### config.mk
export PLATFORM = ihp-sg13g2
export DESIGN_NAME = piso_sched
export DESIGN_NICKNAME = d
export VERILOG_FILES = /design/src/rtl/piso_sched.sv
export SDC_FILE = /design/constraint.sdc
export NUM_CORES = 1
export LEC_CHECK = 0
export BUFFER_PORTS_ARGS = -buffer_cell sg13g2_buf_2
export CAP_MARGIN = 20
export CELL_PAD_IN_SITES_DETAIL_PLACEMENT = 1
export CELL_PAD_IN_SITES_GLOBAL_PLACEMENT = 1
export CORE_AREA = 18 18 81 84
export CTS_BUF_LIST = sg13g2_buf_8 sg13g2_buf_16
export DETAILED_ROUTE_END_ITERATION = 6
export DIE_AREA = 0 0 99 102
export PLACE_DENSITY = 0.86
export REMOVE_ABC_BUFFERS = 1
export SLEW_MARGIN = 10
export SYNTH_ARGS = -nofsm -noshare
export SYNTH_HDL_FRONTEND = slang
export SYNTH_SLANG_ARGS = --single-unit
export TNS_END_PERCENT = 5
### constraint.sdc
create_clock -name clk -period 1.6 [get_ports clk]
set_input_delay 0.08 -clock clk [delete_from_list [all_inputs] [get_ports clk]]
set_output_delay 0.08 -clock clk [all_outputs]
set_load 0.1 [all_outputs]
### src/rtl/piso_sched.sv
// ============================================================================
// piso_sched : two-requester round-robin loader/framer for a shared PISO
// Revision   : 1.0
// ============================================================================
`timescale 1ns/1ps
`default_nettype none

module piso_sched #(
    parameter int WIDTH = 8,
    parameter int GAP   = 1
) (
    input  logic             clk,
    input  logic             rst,
    input  logic             req0_valid,
    input  logic             req1_valid,
    input  logic [WIDTH-1:0] req0_data,
    input  logic [WIDTH-1:0] req1_data,
    output logic             req0_ready,
    output logic             req1_ready,
    output logic             latch,
    output logic [WIDTH-1:0] pdata,
    output logic             frame,
    output logic             grant,
    output logic             done
);

    localparam int C_CLOG_W = $clog2(WIDTH);
    localparam int C_CNT_W  = (C_CLOG_W > 4) ? C_CLOG_W : 4;

    typedef enum logic [1:0] {
        ST_IDLE  = 2'd0,
        ST_LOAD  = 2'd1,
        ST_SHIFT = 2'd2,
        ST_GAP   = 2'd3
    } state_t;

    state_t             state_q, state_d;
    logic [C_CNT_W-1:0] cnt_q, cnt_d;
    logic               latch_q, latch_d;
    logic               frame_q, frame_d;
    logic               done_q, done_d;
    logic [WIDTH-1:0]   pdata_q, pdata_d;
    logic               grant_q, grant_d;
    logic               last_grant_q, last_grant_d;

    logic               w_winner;
    logic               w_accept;

    // Ready is gated by rst so nothing looks accepted while reset is held.
    always_comb begin
        w_winner   = (req0_valid & req1_valid) ? ~last_grant_q : req1_valid;
        req0_ready = rst & (state_q == ST_IDLE) & req0_valid & ~w_winner;
        req1_ready = rst & (state_q == ST_IDLE) & req1_valid &  w_winner;
        w_accept   = req0_ready | req1_ready;
    end

    always_comb begin
        state_d      = state_q;
        cnt_d        = cnt_q;
        latch_d      = 1'b0;
        frame_d      = 1'b0;
        done_d       = 1'b0;
        pdata_d      = pdata_q;
        grant_d      = grant_q;
        last_grant_d = last_grant_q;
        case (state_q)
            ST_IDLE: begin
                if (w_accept) begin
                    pdata_d      = w_winner ? req1_data : req0_data;
                    grant_d      = w_winner;
                    last_grant_d = w_winner;
                    latch_d      = 1'b1;
                    state_d      = ST_LOAD;
                end
            end
            ST_LOAD: begin
                frame_d = 1'b1;
                cnt_d   = C_CNT_W'(WIDTH - 1);
                state_d = ST_SHIFT;
            end
            ST_SHIFT: begin
                if (cnt_q == '0) begin
                    done_d = 1'b1;
                    if (GAP > 0) begin
                        cnt_d   = C_CNT_W'(GAP - 1);
                        state_d = ST_GAP;
                    end else begin
                        state_d = ST_IDLE;
                    end
                end else begin
                    frame_d = 1'b1;
                    cnt_d   = cnt_q - C_CNT_W'(1);
                end
            end
            ST_GAP: begin
                if (cnt_q == '0) begin
                    state_d = ST_IDLE;
                end else begin
                    cnt_d = cnt_q - C_CNT_W'(1);
                end
            end
            default: state_d = ST_IDLE;
        endcase
    end

    always_ff @(posedge clk or negedge rst) begin
        if (!rst) begin
            state_q      <= ST_IDLE;
            cnt_q        <= '0;
            latch_q      <= 1'b0;
            frame_q      <= 1'b0;
            done_q       <= 1'b0;
            pdata_q      <= '0;
            grant_q      <= 1'b0;
            last_grant_q <= 1'b1;
        end else begin
            state_q      <= state_d;
            cnt_q        <= cnt_d;
            latch_q      <= latch_d;
            frame_q      <= frame_d;
            done_q       <= done_d;
            pdata_q      <= pdata_d;
            grant_q      <= grant_d;
            last_grant_q <= last_grant_d;
        end
    end

    assign latch = latch_q;
    assign frame = frame_q;
    assign done  = done_q;
    assign pdata = pdata_q;
    assign grant = grant_q;

endmodule

`default_nettype wire

==> run_summary.xml, run 1 <==
<?xml version="1.0" encoding="UTF-8"?>
<metrics>
  <group name="power">
    <metric name="seq_power_share" unit="%">45.2</metric>
    <metric name="total_switching_power" unit="µW">859.7</metric>
    <metric name="share_clk_of_total_power" unit="%">15.9</metric>
    <metric name="p_leak" unit="nW">127.2</metric>
    <metric name="power_density" unit="nW/µm²">1116</metric>
    <metric name="comb_power_share" unit="%">38.9</metric>
    <metric name="ir_drop" unit="µV">3510</metric>
    <metric name="sw_ratio" unit="%">38.79</metric>
    <metric name="cell_internal_pwr" unit="mW">1.357</metric>
    <metric name="design_power_total" unit="mW">2.216</metric>
  </group>
  <group name="floorplan">
    <metric name="floorplan.initialDensity" unit="%">37.74</metric>
    <metric name="floorplan.die.height" unit="µm">102</metric>
    <metric name="rows" unit="">17</metric>
    <metric name="num_tap_cells" unit="">0</metric>
    <metric name="die_x" unit="µm">99</metric>
    <metric name="pin_count" unit="">34</metric>
    <metric name="fp.dieArea" unit="µm²">10100</metric>
    <metric name="core_region_area" unit="µm²">4010</metric>
  </group>
  <group name="setup_path">
    <metric name="regToRegStartpoint" unit="">state_q[1]$_DFFE_PN0P_</metric>
    <metric name="number_of_cells_traversed_by_the_worst_register_to_register_path" unit="">5</metric>
    <metric name="setup.worst_path.end_class" unit="">primary output</metric>
    <metric name="reg2reg_to" unit="">pdata[4]$_DFFE_PN0P_</metric>
    <metric name="rrSetupSlack" unit="ns">0.52</metric>
    <metric name="setup.worst_path.start" unit="">state_q[1]$_DFFE_PN0P_</metric>
    <metric name="worst_setup_path_start_kind" unit="">flop</metric>
    <metric name="worst_setup_path_endpoint" unit="">req1_ready</metric>
    <metric name="criticalPathCategory" unit="">flop to primary output</metric>
    <metric name="crit_arrival" unit="ns">1.03</metric>
    <metric name="critical_path_peak_fanout" unit="">8</metric>
    <metric name="required" unit="ns">1.52</metric>
  </group>
  <group name="sta">
    <metric name="hold_ws" unit="ns">0.1226</metric>
    <metric name="fin_ws" unit="ns">0.4866</metric>
    <metric name="maxClockFrequency" unit="GHz">0.8981</metric>
    <metric name="slew_violations" unit="">0</metric>
    <metric name="worst_slew_pin_slew" unit="ns">0.3662</metric>
    <metric name="tns_setup" unit="ns">0</metric>
    <metric name="fanout_violations" unit="">0</metric>
    <metric name="finalHoldViolations" unit="">0</metric>
    <metric name="period_minus_slack" unit="ns">1.113</metric>
    <metric name="timing.max_slew.rel_slack" unit="%">85.40</metric>
    <metric name="skew" unit="ns">0.002001</metric>
    <metric name="timing.final.crit_share" unit="%">69.59</metric>
    <metric name="finalSetupViolations" unit="">0</metric>
    <metric name="rsz0062_at_grt" unit="">no</metric>
  </group>
  <group name="routing">
    <metric name="drtIter0Drc" unit="">29</metric>
    <metric name="routed_wirelength" unit="µm">3481</metric>
    <metric name="wl_per_cell" unit="µm">26.17</metric>
    <metric name="dr_total_vias" unit="">761</metric>
    <metric name="routed_via_density" unit="">5.722</metric>
    <metric name="remaining_drc_errors" unit="">0</metric>
    <metric name="antenna_left" unit="">0</metric>
    <metric name="first_pass_iters" unit="">5</metric>
  </group>
  <group name="run_status">
    <metric name="run_status" unit="">complete, no violations</metric>
  </group>
  <group name="logic_synthesis">
    <metric name="ys.flop_type" unit="">sg13g2_dfrbpq_1</metric>
    <metric name="synth.ff_latch_count" unit="">19</metric>
    <metric name="syn_inst" unit="">89</metric>
    <metric name="seq_area_frac_synth" unit="%">61.52</metric>
    <metric name="synth.yosys.warnings" unit="">1</metric>
    <metric name="synth.distinct_cells" unit="">21</metric>
    <metric name="synth_area" unit="µm²">1513</metric>
    <metric name="avgSynthCellArea" unit="µm²">17.00</metric>
  </group>
  <group name="global_route">
    <metric name="first_global_vias" unit="">807</metric>
    <metric name="grt_first_pass_wirelength" unit="µm">5572</metric>
    <metric name="antenna_found_initial" unit="">0</metric>
    <metric name="globalRouteOverflowTotal" unit="">0</metric>
    <metric name="largest_net_degree_at_the_start_of_global_routing" unit="">9</metric>
    <metric name="globalRouteTotalUtil" unit="%">5.330</metric>
  </group>
  <group name="clock_tree">
    <metric name="ctsResizeCount" unit="">0</metric>
    <metric name="ctsHoldBuffers" unit="">0</metric>
    <metric name="ctsLongestPathBuffers" unit="">2</metric>
    <metric name="numClockSinks" unit="">19</metric>
    <metric name="cts_tree" unit="">built</metric>
    <metric name="clk_pin_slew" unit="ns">0.03</metric>
    <metric name="clkLatencyLatePin" unit="ns">0.14</metric>
    <metric name="cts_made_buffers" unit="">5</metric>
    <metric name="h-tree-depth" unit="">2</metric>
    <metric name="clock-root-buffer" unit="">sg13g2_buf_8</metric>
    <metric name="post-cts-setup-buffers" unit="">0</metric>
  </group>
  <group name="place">
    <metric name="gp_congestion" unit="">0.5606</metric>
    <metric name="dp_slack" unit="ns">0.5306</metric>
    <metric name="dpl.hpwl" unit="µm">2865</metric>
    <metric name="io_buffers" unit="">33</metric>
  </group>
  <group name="cells_and_area">
    <metric name="areaGrowthSynthToFinish" unit="%">31.30</metric>
    <metric name="diodes" unit="">0</metric>
    <metric name="drive_gt1_share" unit="%">30.08</metric>
    <metric name="fin_nets" unit="">154</metric>
  </group>
  <group name="min_path">
    <metric name="min-delay-path-class" unit="">input port to flop</metric>
  </group>
  <group name="flow_run">
    <metric name="max_cap_viol_count" unit="">0</metric>
  </group>
</metrics>
layer usage:
layer	share of wire, %	global-route usage (%)	wire length [µm]
Metal5	0	0	0
Metal4	0.46	0	16
Metal3	38	7.544	1326
Metal2	61	14.48	2138
cell usage after synthesis (2+ instances only):
cell type | instances | area share, %
sg13g2_nand2b_1 | 3 | 1.8
sg13g2_nand3_1 | 4 | 2.4
sg13g2_nor2_1 | 19 | 9.1
sg13g2_a21oi_1 | 3 | 1.8
sg13g2_nand2_1 | 5 | 2.4
sg13g2_a22oi_1 | 3 | 2.2
sg13g2_or2_1 | 2 | 1.2
sg13g2_dfrbpq_1 | 19 | 62
sg13g2_o21ai_1 | 6 | 3.6
sg13g2_nand4_1 | 2 | 1.4
sg13g2_inv_1 | 8 | 2.9
sg13g2_nor3_1 | 6 | 3.6
worst min path at each step:
stage | start | end | slack [ns] | depth (start not counted)
2_1_floorplan | rst | cnt_q[0]$_DFFE_PN0P_ | 0.18 | 0
3_3_place_gp | req0_data[0] | pdata[0]$_DFFE_PN0P_ | 0.26 | 3
3_5_place_dp | req1_data[2] | pdata[2]$_DFFE_PN0P_ | 0.27 | 3
4_1_cts | req1_data[2] | pdata[2]$_DFFE_PN0P_ | 0.12 | 3
5_1_grt | req1_data[2] | pdata[2]$_DFFE_PN0P_ | 0.12 | 3
6_report | req1_data[2] | pdata[2]$_DFFE_PN0P_ | 0.12 | 3
critical path, cell delays in order (launching register included):
cell and delay (ns):
sg13g2_dfrbpq_1 0.24, sg13g2_nor2_2 0.16, sg13g2_nand4_1 0.13, sg13g2_buf_1 0.16
sg13g2_inv_2 0.08, sg13g2_buf_8 0.12
through the flow:
step	area (µm²)	cells	util [%]
after floorplan	1506	88	-
after global placement	1863	127	46.47
after detailed placement	1863	127	46.47
after CTS	1987	133	49.55
after global routing	1987	133	49.55
final	1987	133	49.55
placed cells by master (no fill, tap or decap), types with 2 or more instances in the layout:
master	instances
sg13g2_a21oi_1	3
sg13g2_a22oi_1	3
sg13g2_buf_1	6
sg13g2_buf_2	32
sg13g2_buf_8	6
sg13g2_dfrbpq_1	19
sg13g2_inv_1	9
sg13g2_nand2_1	5
sg13g2_nand2b_1	3
sg13g2_nand3_1	4
sg13g2_nand4_1	2
sg13g2_nor2_1	19
sg13g2_nor3_1	6
sg13g2_o21ai_1	6
sg13g2_or2_1	2
cell type report:
class / count / area (µm²)
Fill cell: 277 / 2023
Sequential cell: 19 / 930.8
Multi-Input combinational cell: 60 / 524.4
Timing Repair Buffer: 39 / 357.4
Clock buffer: 5 / 117.9
Inverter: 9 / 50.80
Clock inverter: 1 / 5.443
flip-flops by register name (all words and copies together) (netlist names):
name          cells
state_q           2
frame             1
cnt_q             4
latch             1
grant             1
last_grant_q      1
pdata             8
done              1
power groups by stage:
| stage | Sequential [mW] | Combinational (mW) | Clock (mW) |
|---|---|---|---|
| 2_1_floorplan | 1.46 | 0.207 | 0 |
| 3_5_place_dp | 1.01 | 0.867 | 0 |
| 6_report | 1.00 | 0.862 | 0.351 |
| 3_3_place_gp | 0.998 | 0.849 | 0 |
| 5_1_grt | 1.02 | 0.919 | 0.384 |
| 4_1_cts | 1.00 | 0.873 | 0.360 |
cell families (layout without fill, tap and decap cells):
group	count (synthesis)	in the layout	share of synthesized area [%]
AO/OA/AOI/OAI	13	13	8.386
buffers and inverters	10	54	3.837
flip-flops	19	19	61.52
AND/OR/NAND/NOR	47	47	26.26
Power figures use the tool's default switching activity.
==> inputs of run 2 (changes only) <==
--- a/config.mk
+++ b/config.mk
@@ -9,11 +9,10 @@
 export CAP_MARGIN = 20
 export CELL_PAD_IN_SITES_DETAIL_PLACEMENT = 1
 export CELL_PAD_IN_SITES_GLOBAL_PLACEMENT = 1
-export CORE_AREA = 18 18 81 84
+export CORE_UTILIZATION = 37
 export CTS_BUF_LIST = sg13g2_buf_8 sg13g2_buf_16
 export DETAILED_ROUTE_END_ITERATION = 6
-export DIE_AREA = 0 0 99 102
-export PLACE_DENSITY = 0.86
+export PLACE_DENSITY = 0.83
 export REMOVE_ABC_BUFFERS = 1
 export SLEW_MARGIN = 10
 export SYNTH_ARGS = -nofsm -noshare
==> constraint.sdc (replaced) <==
create_clock -name clk -period 1.08 [get_ports clk]
set_input_delay 0.054 -clock clk [delete_from_list [all_inputs] [get_ports clk]]
set_output_delay 0.054 -clock clk [all_outputs]
set_load 0.1 [all_outputs]
==> run 2 against run 1 <==
  * Register-to-register slack lost 0.43 ns
  * Count of clock-buffer cells in the layout is the same
  * Sequential share of layout area shrank 3.8 points
  * Clock skew is essentially flat
  * Global-route usage grew 0.50 points
  * Setup slack lost 0.39 ns
  * Combinational power grew 60%
  * Final area grew 9.1%
  * Power grew 53%
  * Die area shrank 3.0%
  * Sequential cell count is the same
  * Largest cell class unchanged
==> run_summary.xml, run 2 (synthesis results as in run 1) <==
<?xml version="1.0" encoding="UTF-8"?>
<metrics>
  <group name="run_status">
    <metric name="run_status" unit="">complete, no violations</metric>
  </group>
  <group name="power">
    <metric name="cell_internal_pwr" unit="mW">2.065</metric>
    <metric name="share_clk_of_total_power" unit="%">15.6</metric>
    <metric name="seq_power_share" unit="%">43.7</metric>
    <metric name="ir_drop" unit="µV">6825</metric>
    <metric name="sw_ratio" unit="%">39.15</metric>
    <metric name="total_switching_power" unit="mW">1.329</metric>
    <metric name="design_power_total" unit="mW">3.395</metric>
    <metric name="comb_power_share" unit="%">40.7</metric>
    <metric name="power_density" unit="nW/µm²">1566</metric>
    <metric name="p_leak" unit="nW">101.6</metric>
  </group>
  <group name="floorplan">
    <metric name="pin_count" unit="">34</metric>
    <metric name="core_region_area" unit="µm²">3832</metric>
    <metric name="floorplan.die.height" unit="µm">98.95</metric>
    <metric name="num_tap_cells" unit="">0</metric>
    <metric name="die_x" unit="µm">98.95</metric>
    <metric name="floorplan.initialDensity" unit="%">39.49</metric>
    <metric name="rows" unit="">16</metric>
    <metric name="fp.dieArea" unit="µm²">9791</metric>
  </group>
  <group name="place">
    <metric name="dpl.hpwl" unit="µm">2848</metric>
    <metric name="io_buffers" unit="">33</metric>
    <metric name="placedInstanceArea" unit="µm²">1958</metric>
    <metric name="gp_congestion" unit="">0.4731</metric>
  </group>
  <group name="global_route">
    <metric name="antenna_found_initial" unit="">0</metric>
    <metric name="grt_first_pass_wirelength" unit="µm">5882</metric>
    <metric name="globalRouteOverflowTotal" unit="">0</metric>
    <metric name="largest_net_degree_at_the_start_of_global_routing" unit="">9</metric>
    <metric name="first_global_vias" unit="">877</metric>
    <metric name="globalRouteTotalUtil" unit="%">5.834</metric>
  </group>
  <group name="setup_path">
    <metric name="worst_setup_path_start_kind" unit="">flop</metric>
    <metric name="cp_num_buf_inv" unit="">4</metric>
    <metric name="critPathTopFamily" unit="">simple AND/OR/NAND/NOR gates</metric>
    <metric name="critical_path_peak_fanout" unit="">5</metric>
    <metric name="setup.worst_path.start" unit="">state_q[0]$_DFFE_PN0P_</metric>
    <metric name="regToRegStartpoint" unit="">state_q[0]$_DFFE_PN0P_</metric>
    <metric name="required" unit="ns">1.10</metric>
    <metric name="criticalPathCategory" unit="">flop to flop</metric>
    <metric name="path_cells" unit="">nor2_2, nand4_1, buf_1, buf_1, buf_1, buf_1, nor2_1, nor3_1</metric>
    <metric name="path_common_cell" unit="">sg13g2_buf_1</metric>
    <metric name="max_stage_delay" unit="ns">0.20</metric>
    <metric name="crit_arrival" unit="ns">1.01</metric>
    <metric name="critical-path-slowest-cell" unit="">sg13g2_dfrbpq_2</metric>
    <metric name="setup.worst_path.end_class" unit="">flop</metric>
  </group>
  <group name="clock_tree">
    <metric name="clock-root-buffer" unit="">sg13g2_buf_8</metric>
    <metric name="h-tree-depth" unit="">2</metric>
    <metric name="cts_made_buffers" unit="">5</metric>
    <metric name="clkLatencyLatePin" unit="ns">0.14</metric>
    <metric name="clk_pin_slew" unit="ns">0.03</metric>
    <metric name="cts_tree" unit="">built</metric>
    <metric name="numClockSinks" unit="">19</metric>
    <metric name="ctsLongestPathBuffers" unit="">2</metric>
  </group>
  <group name="sta">
    <metric name="fanout_violations" unit="">0</metric>
    <metric name="period_minus_slack" unit="ns">0.9871</metric>
    <metric name="worst_slew_pin_slew" unit="ns">0.2413</metric>
    <metric name="maxClockFrequency" unit="GHz">1.013</metric>
    <metric name="finalSetupViolations" unit="">0</metric>
    <metric name="hold_ws" unit="ns">0.08928</metric>
    <metric name="timing.max_slew.rel_slack" unit="%">90.37</metric>
    <metric name="finalHoldViolations" unit="">0</metric>
    <metric name="skew" unit="ns">0.001548</metric>
    <metric name="rsz0062_at_grt" unit="">yes</metric>
    <metric name="slew_violations" unit="">0</metric>
    <metric name="timing.final.crit_share" unit="%">91.40</metric>
  </group>
  <group name="routing">
    <metric name="first_pass_iters" unit="">4</metric>
    <metric name="routed_wirelength" unit="µm">3914</metric>
    <metric name="wl_metal4" unit="µm">104</metric>
    <metric name="dr_total_vias" unit="">820</metric>
    <metric name="antenna_left" unit="">0</metric>
    <metric name="routed_via_density" unit="">5.541</metric>
    <metric name="metal2Wirelength" unit="µm">2391</metric>
    <metric name="remaining_drc_errors" unit="">0</metric>
    <metric name="drtIter0Drc" unit="">57</metric>
    <metric name="wl_metal3" unit="µm">1418</metric>
    <metric name="wl_per_cell" unit="µm">26.45</metric>
  </group>
  <group name="cells_and_area">
    <metric name="stdcell_area" unit="µm²">2168</metric>
    <metric name="final.fill_count" unit="">270</metric>
    <metric name="layout.cells.most_common_list" unit="">32 x sg13g2_buf_2, 20 x sg13g2_buf_1, 19 x sg13g2_nor2_1</metric>
    <metric name="number_of_flip_flops_under_the_largest_register_name" unit="">8</metric>
    <metric name="drive_gt1_share" unit="%">30.41</metric>
    <metric name="diodes" unit="">0</metric>
    <metric name="mostFrequentLayoutCell" unit="">sg13g2_buf_2</metric>
    <metric name="areaGrowthSynthToFinish" unit="%">43.29</metric>
    <metric name="postLayoutCoreUtil" unit="%">56.58</metric>
    <metric name="fin_nets" unit="">169</metric>
  </group>
  <group name="min_path">
    <metric name="hold_path.startpoint" unit="">req0_data[0]</metric>
    <metric name="min-delay-path-class" unit="">input port to flop</metric>
  </group>
  <group name="flow_run">
    <metric name="max_cap_viol_count" unit="">0</metric>
  </group>
</metrics>
## run 2: cell count changes in the layout (fill, tap and decap cells not counted), sizes merged
cell / change
buf: +15
## run 2: layout make-up
| class | instances | area, µm² | area share, % |
|---|---|---|---|
| clock buffers | 5 | 117.9 | 5.439 |
| multi-input cells | 60 | 531.6 | 24.52 |
| flip-flops and latches | 19 | 934.4 | 43.10 |
| repair buffers | 54 | 526.2 | 24.27 |
| inverters | 9 | 52.62 | 2.427 |
| clock inverters | 1 | 5.443 | 0.2510 |
## run 2: layer usage
metal / share of wire [%] / vias up / global-route usage [%]
Metal1: - / 431 / -
Metal2: 61 / 369 / 16.63
Metal3: 36 / 20 / 7.857
Metal4: 2.7 / 0 / 0
Metal5: 0 / - / 0
## run 2: path summary, 6_finish.rpt
check	to	slack, ns	cells after the start
max	pdata[6]$_DFFE_PN0P_	0.09	8
min	pdata[0]$_DFFE_PN0P_	0.09	3
max reg2reg	pdata[6]$_DFFE_PN0P_	0.09	8
min reg2reg	cnt_q[3]$_DFFE_PN0P_	0.29	1
max in group asynchronous	cnt_q[3]$_DFFE_PN0P_	0.51	3
min in group asynchronous	grant$_DFFE_PN0P_	0.26	2
## run 2: worst min-delay path, stage by stage
cell            delay (ns)
sg13g2_buf_2          0.06
sg13g2_inv_1          0.03
sg13g2_o21ai_1        0.05
## run 2: per-stage QoR
step	setup slack (ns)	instances	setup TNS, ns
final	0.09286	148	0
after global routing	-0.02898	148	-0.05008
after CTS	0.05107	143	0
after detailed placement	0.08159	132	0
after global placement	0.1264	132	0
after floorplan	-0.1630	88	-0.4879
## run 2: power by group through the flow
stage	clock [mW]	combinational, mW	sequential (mW)
floorplan	0	0.307	2.16
global placement	0	1.30	1.46
detailed placement	0	1.32	1.48
CTS	0.533	1.34	1.47
global route	0.564	1.47	1.51
finish	0.531	1.38	1.48
## run 2: repair_timing
item | in CTS | in global routing
gates resized for setup | 1 | 4
endpoints found under the setup margin | 1 | 10
setup buffers | 5 | 5
pin swaps | 2 | 3
hold buffers | 0 | 0
==> inputs of run 3 (changes only) <==
--- a/config.mk
+++ b/config.mk
@@ -13,7 +13,6 @@
 export CTS_BUF_LIST = sg13g2_buf_8 sg13g2_buf_16
 export DETAILED_ROUTE_END_ITERATION = 6
 export PLACE_DENSITY = 0.83
-export REMOVE_ABC_BUFFERS = 1
 export SLEW_MARGIN = 10
 export SYNTH_ARGS = -nofsm -noshare
 export SYNTH_HDL_FRONTEND = slang
==> run 3 against run 2 <==
  * Highest routed layer unchanged
  * Combinational power down 5%
  * Utilization is 1.6 points lower
  * Via count decreased by 8.2%
  * Register-to-register slack barely moved
  * Cell count decreased by 5.4%
  * Setup slack worse by 0.021 ns
  * Die area unchanged
  * Routed wire length is 13% lower
  * Count of clock-buffer cells in the layout stayed put
  * Worst hold slack got worse by 0.0020 ns
==> run_summary.xml, run 3 (synthesis results as in run 1) <==
<?xml version="1.0" encoding="UTF-8"?>
<metrics>
  <group name="floorplan">
    <metric name="floorplan.initialDensity" unit="%">39.49</metric>
    <metric name="num_tap_cells" unit="">0</metric>
    <metric name="floorplan.die.height" unit="µm">98.95</metric>
    <metric name="die_x" unit="µm">98.95</metric>
    <metric name="rows" unit="">16</metric>
    <metric name="pin_count" unit="">34</metric>
    <metric name="fp.dieArea" unit="µm²">9791</metric>
    <metric name="core_region_area" unit="µm²">3832</metric>
  </group>
  <group name="sta">
    <metric name="fin_ws" unit="ns">0.07217</metric>
    <metric name="timing.final.crit_share" unit="%">93.32</metric>
    <metric name="fanout_violations" unit="">0</metric>
    <metric name="skew" unit="ns">0.003094</metric>
    <metric name="worst_slew_pin_slew" unit="ns">0.2271</metric>
    <metric name="tns_setup" unit="ns">0</metric>
    <metric name="finalSetupViolations" unit="">0</metric>
    <metric name="period_minus_slack" unit="ns">1.008</metric>
    <metric name="slew_violations" unit="">0</metric>
    <metric name="hold_ws" unit="ns">0.08730</metric>
    <metric name="timing.max_slew.rel_slack" unit="%">90.94</metric>
    <metric name="maxClockFrequency" unit="GHz">0.9922</metric>
    <metric name="finalHoldViolations" unit="">0</metric>
  </group>
  <group name="cells_and_area">
    <metric name="final.fill_count" unit="">271</metric>
    <metric name="stdcell_area" unit="µm²">2107</metric>
    <metric name="multi_input_comb_area" unit="µm²">524.4</metric>
    <metric name="diodes" unit="">0</metric>
    <metric name="layout.cells.most_common_list" unit="">32 x sg13g2_buf_2, 19 x sg13g2_nor2_1, 18 x sg13g2_dfrbpq_1</metric>
    <metric name="number_of_flip_flops_under_the_largest_register_name" unit="">8</metric>
    <metric name="sequential_cell_area" unit="µm²">932.6</metric>
    <metric name="postLayoutCoreUtil" unit="%">54.97</metric>
    <metric name="mostFrequentLayoutCell" unit="">sg13g2_buf_2</metric>
    <metric name="areaGrowthSynthToFinish" unit="%">39.21</metric>
    <metric name="drive_gt1_share" unit="%">30.71</metric>
    <metric name="fin_nets" unit="">159</metric>
    <metric name="layoutNonFillerInstCount" unit="">140</metric>
  </group>
  <group name="setup_path">
    <metric name="critical_path_peak_fanout" unit="">8</metric>
    <metric name="cp_num_buf_inv" unit="">3</metric>
    <metric name="worst_setup_path_start_kind" unit="">flop</metric>
    <metric name="setup.worst_path.end_class" unit="">primary output</metric>
    <metric name="critPathTopFamily" unit="">simple AND/OR/NAND/NOR gates</metric>
    <metric name="number_of_cells_traversed_by_the_worst_register_to_register_path" unit="">6</metric>
    <metric name="criticalPathCategory" unit="">flop to primary output</metric>
    <metric name="regToRegStartpoint" unit="">state_q[1]$_DFFE_PN0P_</metric>
    <metric name="critical-path-slowest-cell" unit="">sg13g2_dfrbpq_2</metric>
    <metric name="cp_num_cells" unit="">5</metric>
    <metric name="required" unit="ns">1.03</metric>
    <metric name="crit_arrival" unit="ns">0.95</metric>
    <metric name="rrSetupSlack" unit="ns">0.10</metric>
    <metric name="max_stage_delay" unit="ns">0.21</metric>
    <metric name="reg2reg_to" unit="">pdata[5]$_DFFE_PN0P_</metric>
    <metric name="path_cells" unit="">nor2_2, nand4_1, buf_4, inv_1, buf_16</metric>
  </group>
  <group name="place">
    <metric name="placedInstanceArea" unit="µm²">1941</metric>
    <metric name="gp_congestion" unit="">0.4919</metric>
    <metric name="dp_slack" unit="ns">0.1096</metric>
    <metric name="placed_insts" unit="">128</metric>
    <metric name="io_buffers" unit="">33</metric>
    <metric name="dpl.hpwl" unit="µm">2808</metric>
  </group>
  <group name="routing">
    <metric name="routed_wirelength" unit="µm">3420</metric>
    <metric name="remaining_drc_errors" unit="">0</metric>
    <metric name="drtIter0Drc" unit="">10</metric>
    <metric name="dr_total_vias" unit="">753</metric>
    <metric name="first_pass_iters" unit="">4</metric>
    <metric name="antenna_left" unit="">0</metric>
    <metric name="routed_via_density" unit="">5.379</metric>
    <metric name="wl_per_cell" unit="µm">24.43</metric>
  </group>
  <group name="min_path">
    <metric name="min-delay-path-class" unit="">input port to flop</metric>
    <metric name="hold_path.startpoint" unit="">req0_data[0]</metric>
    <metric name="whs_path_depth" unit="">3</metric>
    <metric name="min_delay_worst_endpoint" unit="">pdata[0]$_DFFE_PN0P_</metric>
  </group>
  <group name="clock_tree">
    <metric name="ctsLongestPathBuffers" unit="">2</metric>
    <metric name="ctsHoldBuffers" unit="">0</metric>
    <metric name="h-tree-depth" unit="">2</metric>
    <metric name="clock-root-buffer" unit="">sg13g2_buf_8</metric>
    <metric name="numClockSinks" unit="">19</metric>
    <metric name="clk_pin_slew" unit="ns">0.03</metric>
    <metric name="cts_tree" unit="">built</metric>
    <metric name="clkLatencyLatePin" unit="ns">0.14</metric>
    <metric name="cts_made_buffers" unit="">5</metric>
  </group>
  <group name="global_route">
    <metric name="globalRouteTotalUtil" unit="%">5.271</metric>
    <metric name="globalRouteOverflowTotal" unit="">0</metric>
    <metric name="antenna_found_initial" unit="">0</metric>
    <metric name="first_global_vias" unit="">818</metric>
    <metric name="grt_first_pass_wirelength" unit="µm">5428</metric>
    <metric name="largest_net_degree_at_the_start_of_global_routing" unit="">9</metric>
  </group>
  <group name="power">
    <metric name="power_density" unit="nW/µm²">1582</metric>
    <metric name="p_leak" unit="nW">107.1</metric>
    <metric name="design_power_total" unit="mW">3.331</metric>
    <metric name="ir_drop" unit="µV">8527</metric>
  </group>
  <group name="flow_run">
    <metric name="max_cap_viol_count" unit="">0</metric>
  </group>
  <group name="logic_synthesis">
    <metric name="postSynthNetCount" unit="">109</metric>
  </group>
  <group name="run_status">
    <metric name="run_status" unit="">complete, no violations</metric>
  </group>
</metrics>
## run 3: changes by cell type in the layout (fill, tap and decap cells not counted), sizes merged
cell and change:
inv +2, buf -10
## run 3: repair_timing
item | CTS | global route
setup buffers | 1 | 3
gates resized for setup | 0 | 1
setup endpoints to repair | 1 | 3
pin swaps | 1 | 2
## run 3: tightest hold or removal path: stages
cell and delay (ns):
sg13g2_buf_2 0.06, sg13g2_inv_1 0.03, sg13g2_o21ai_1 0.05
## run 3: how the worst max path moves through the flow
stage / start / endpoint / slack (ns)
2_1_floorplan: state_q[1]$_DFFE_PN0P_ / pdata[0]$_DFFE_PN0P_ / -0.05
3_3_place_gp: state_q[0]$_DFFE_PN0P_ / pdata[7]$_DFFE_PN0P_ / 0.12
3_5_place_dp: state_q[1]$_DFFE_PN0P_ / pdata[7]$_DFFE_PN0P_ / 0.11
4_1_cts: state_q[1]$_DFFE_PN0P_ / req0_ready / 0.05
5_1_grt: state_q[1]$_DFFE_PN0P_ / req0_ready / -0.01
6_report: state_q[1]$_DFFE_PN0P_ / req0_ready / 0.07
## run 3: report_power, final
group | total, mW | switching, mW | internal, mW
clock network | 0.538 | 0.188 | 0.349
registers | 1.48 | 0.114 | 1.37
logic | 1.31 | 0.984 | 0.327
total | 3.33 | 1.29 | 2.05
## run 3: layer usage
| metal | global-route usage, % | vias to the layer above | part of all wire, % | wire [µm] |
|---|---|---|---|---|
| Metal5 | 0 | - | 0 | 0 |
| Metal4 | 0 | 0 | 0.53 | 18 |
| Metal3 | 7.857 | 6 | 40 | 1359 |
| Metal2 | 14.01 | 331 | 60 | 2042 |
| Metal1 | - | 416 | - | - |
## run 3: final cells by class
type | instances | area share (%)
Clock buffer | 5 | 5.599
Clock inverter | 3 | 0.7752
Inverter | 9 | 2.584
Multi-Input combinational cell | 60 | 24.89
Sequential cell | 19 | 44.27
Timing Repair Buffer | 44 | 21.88
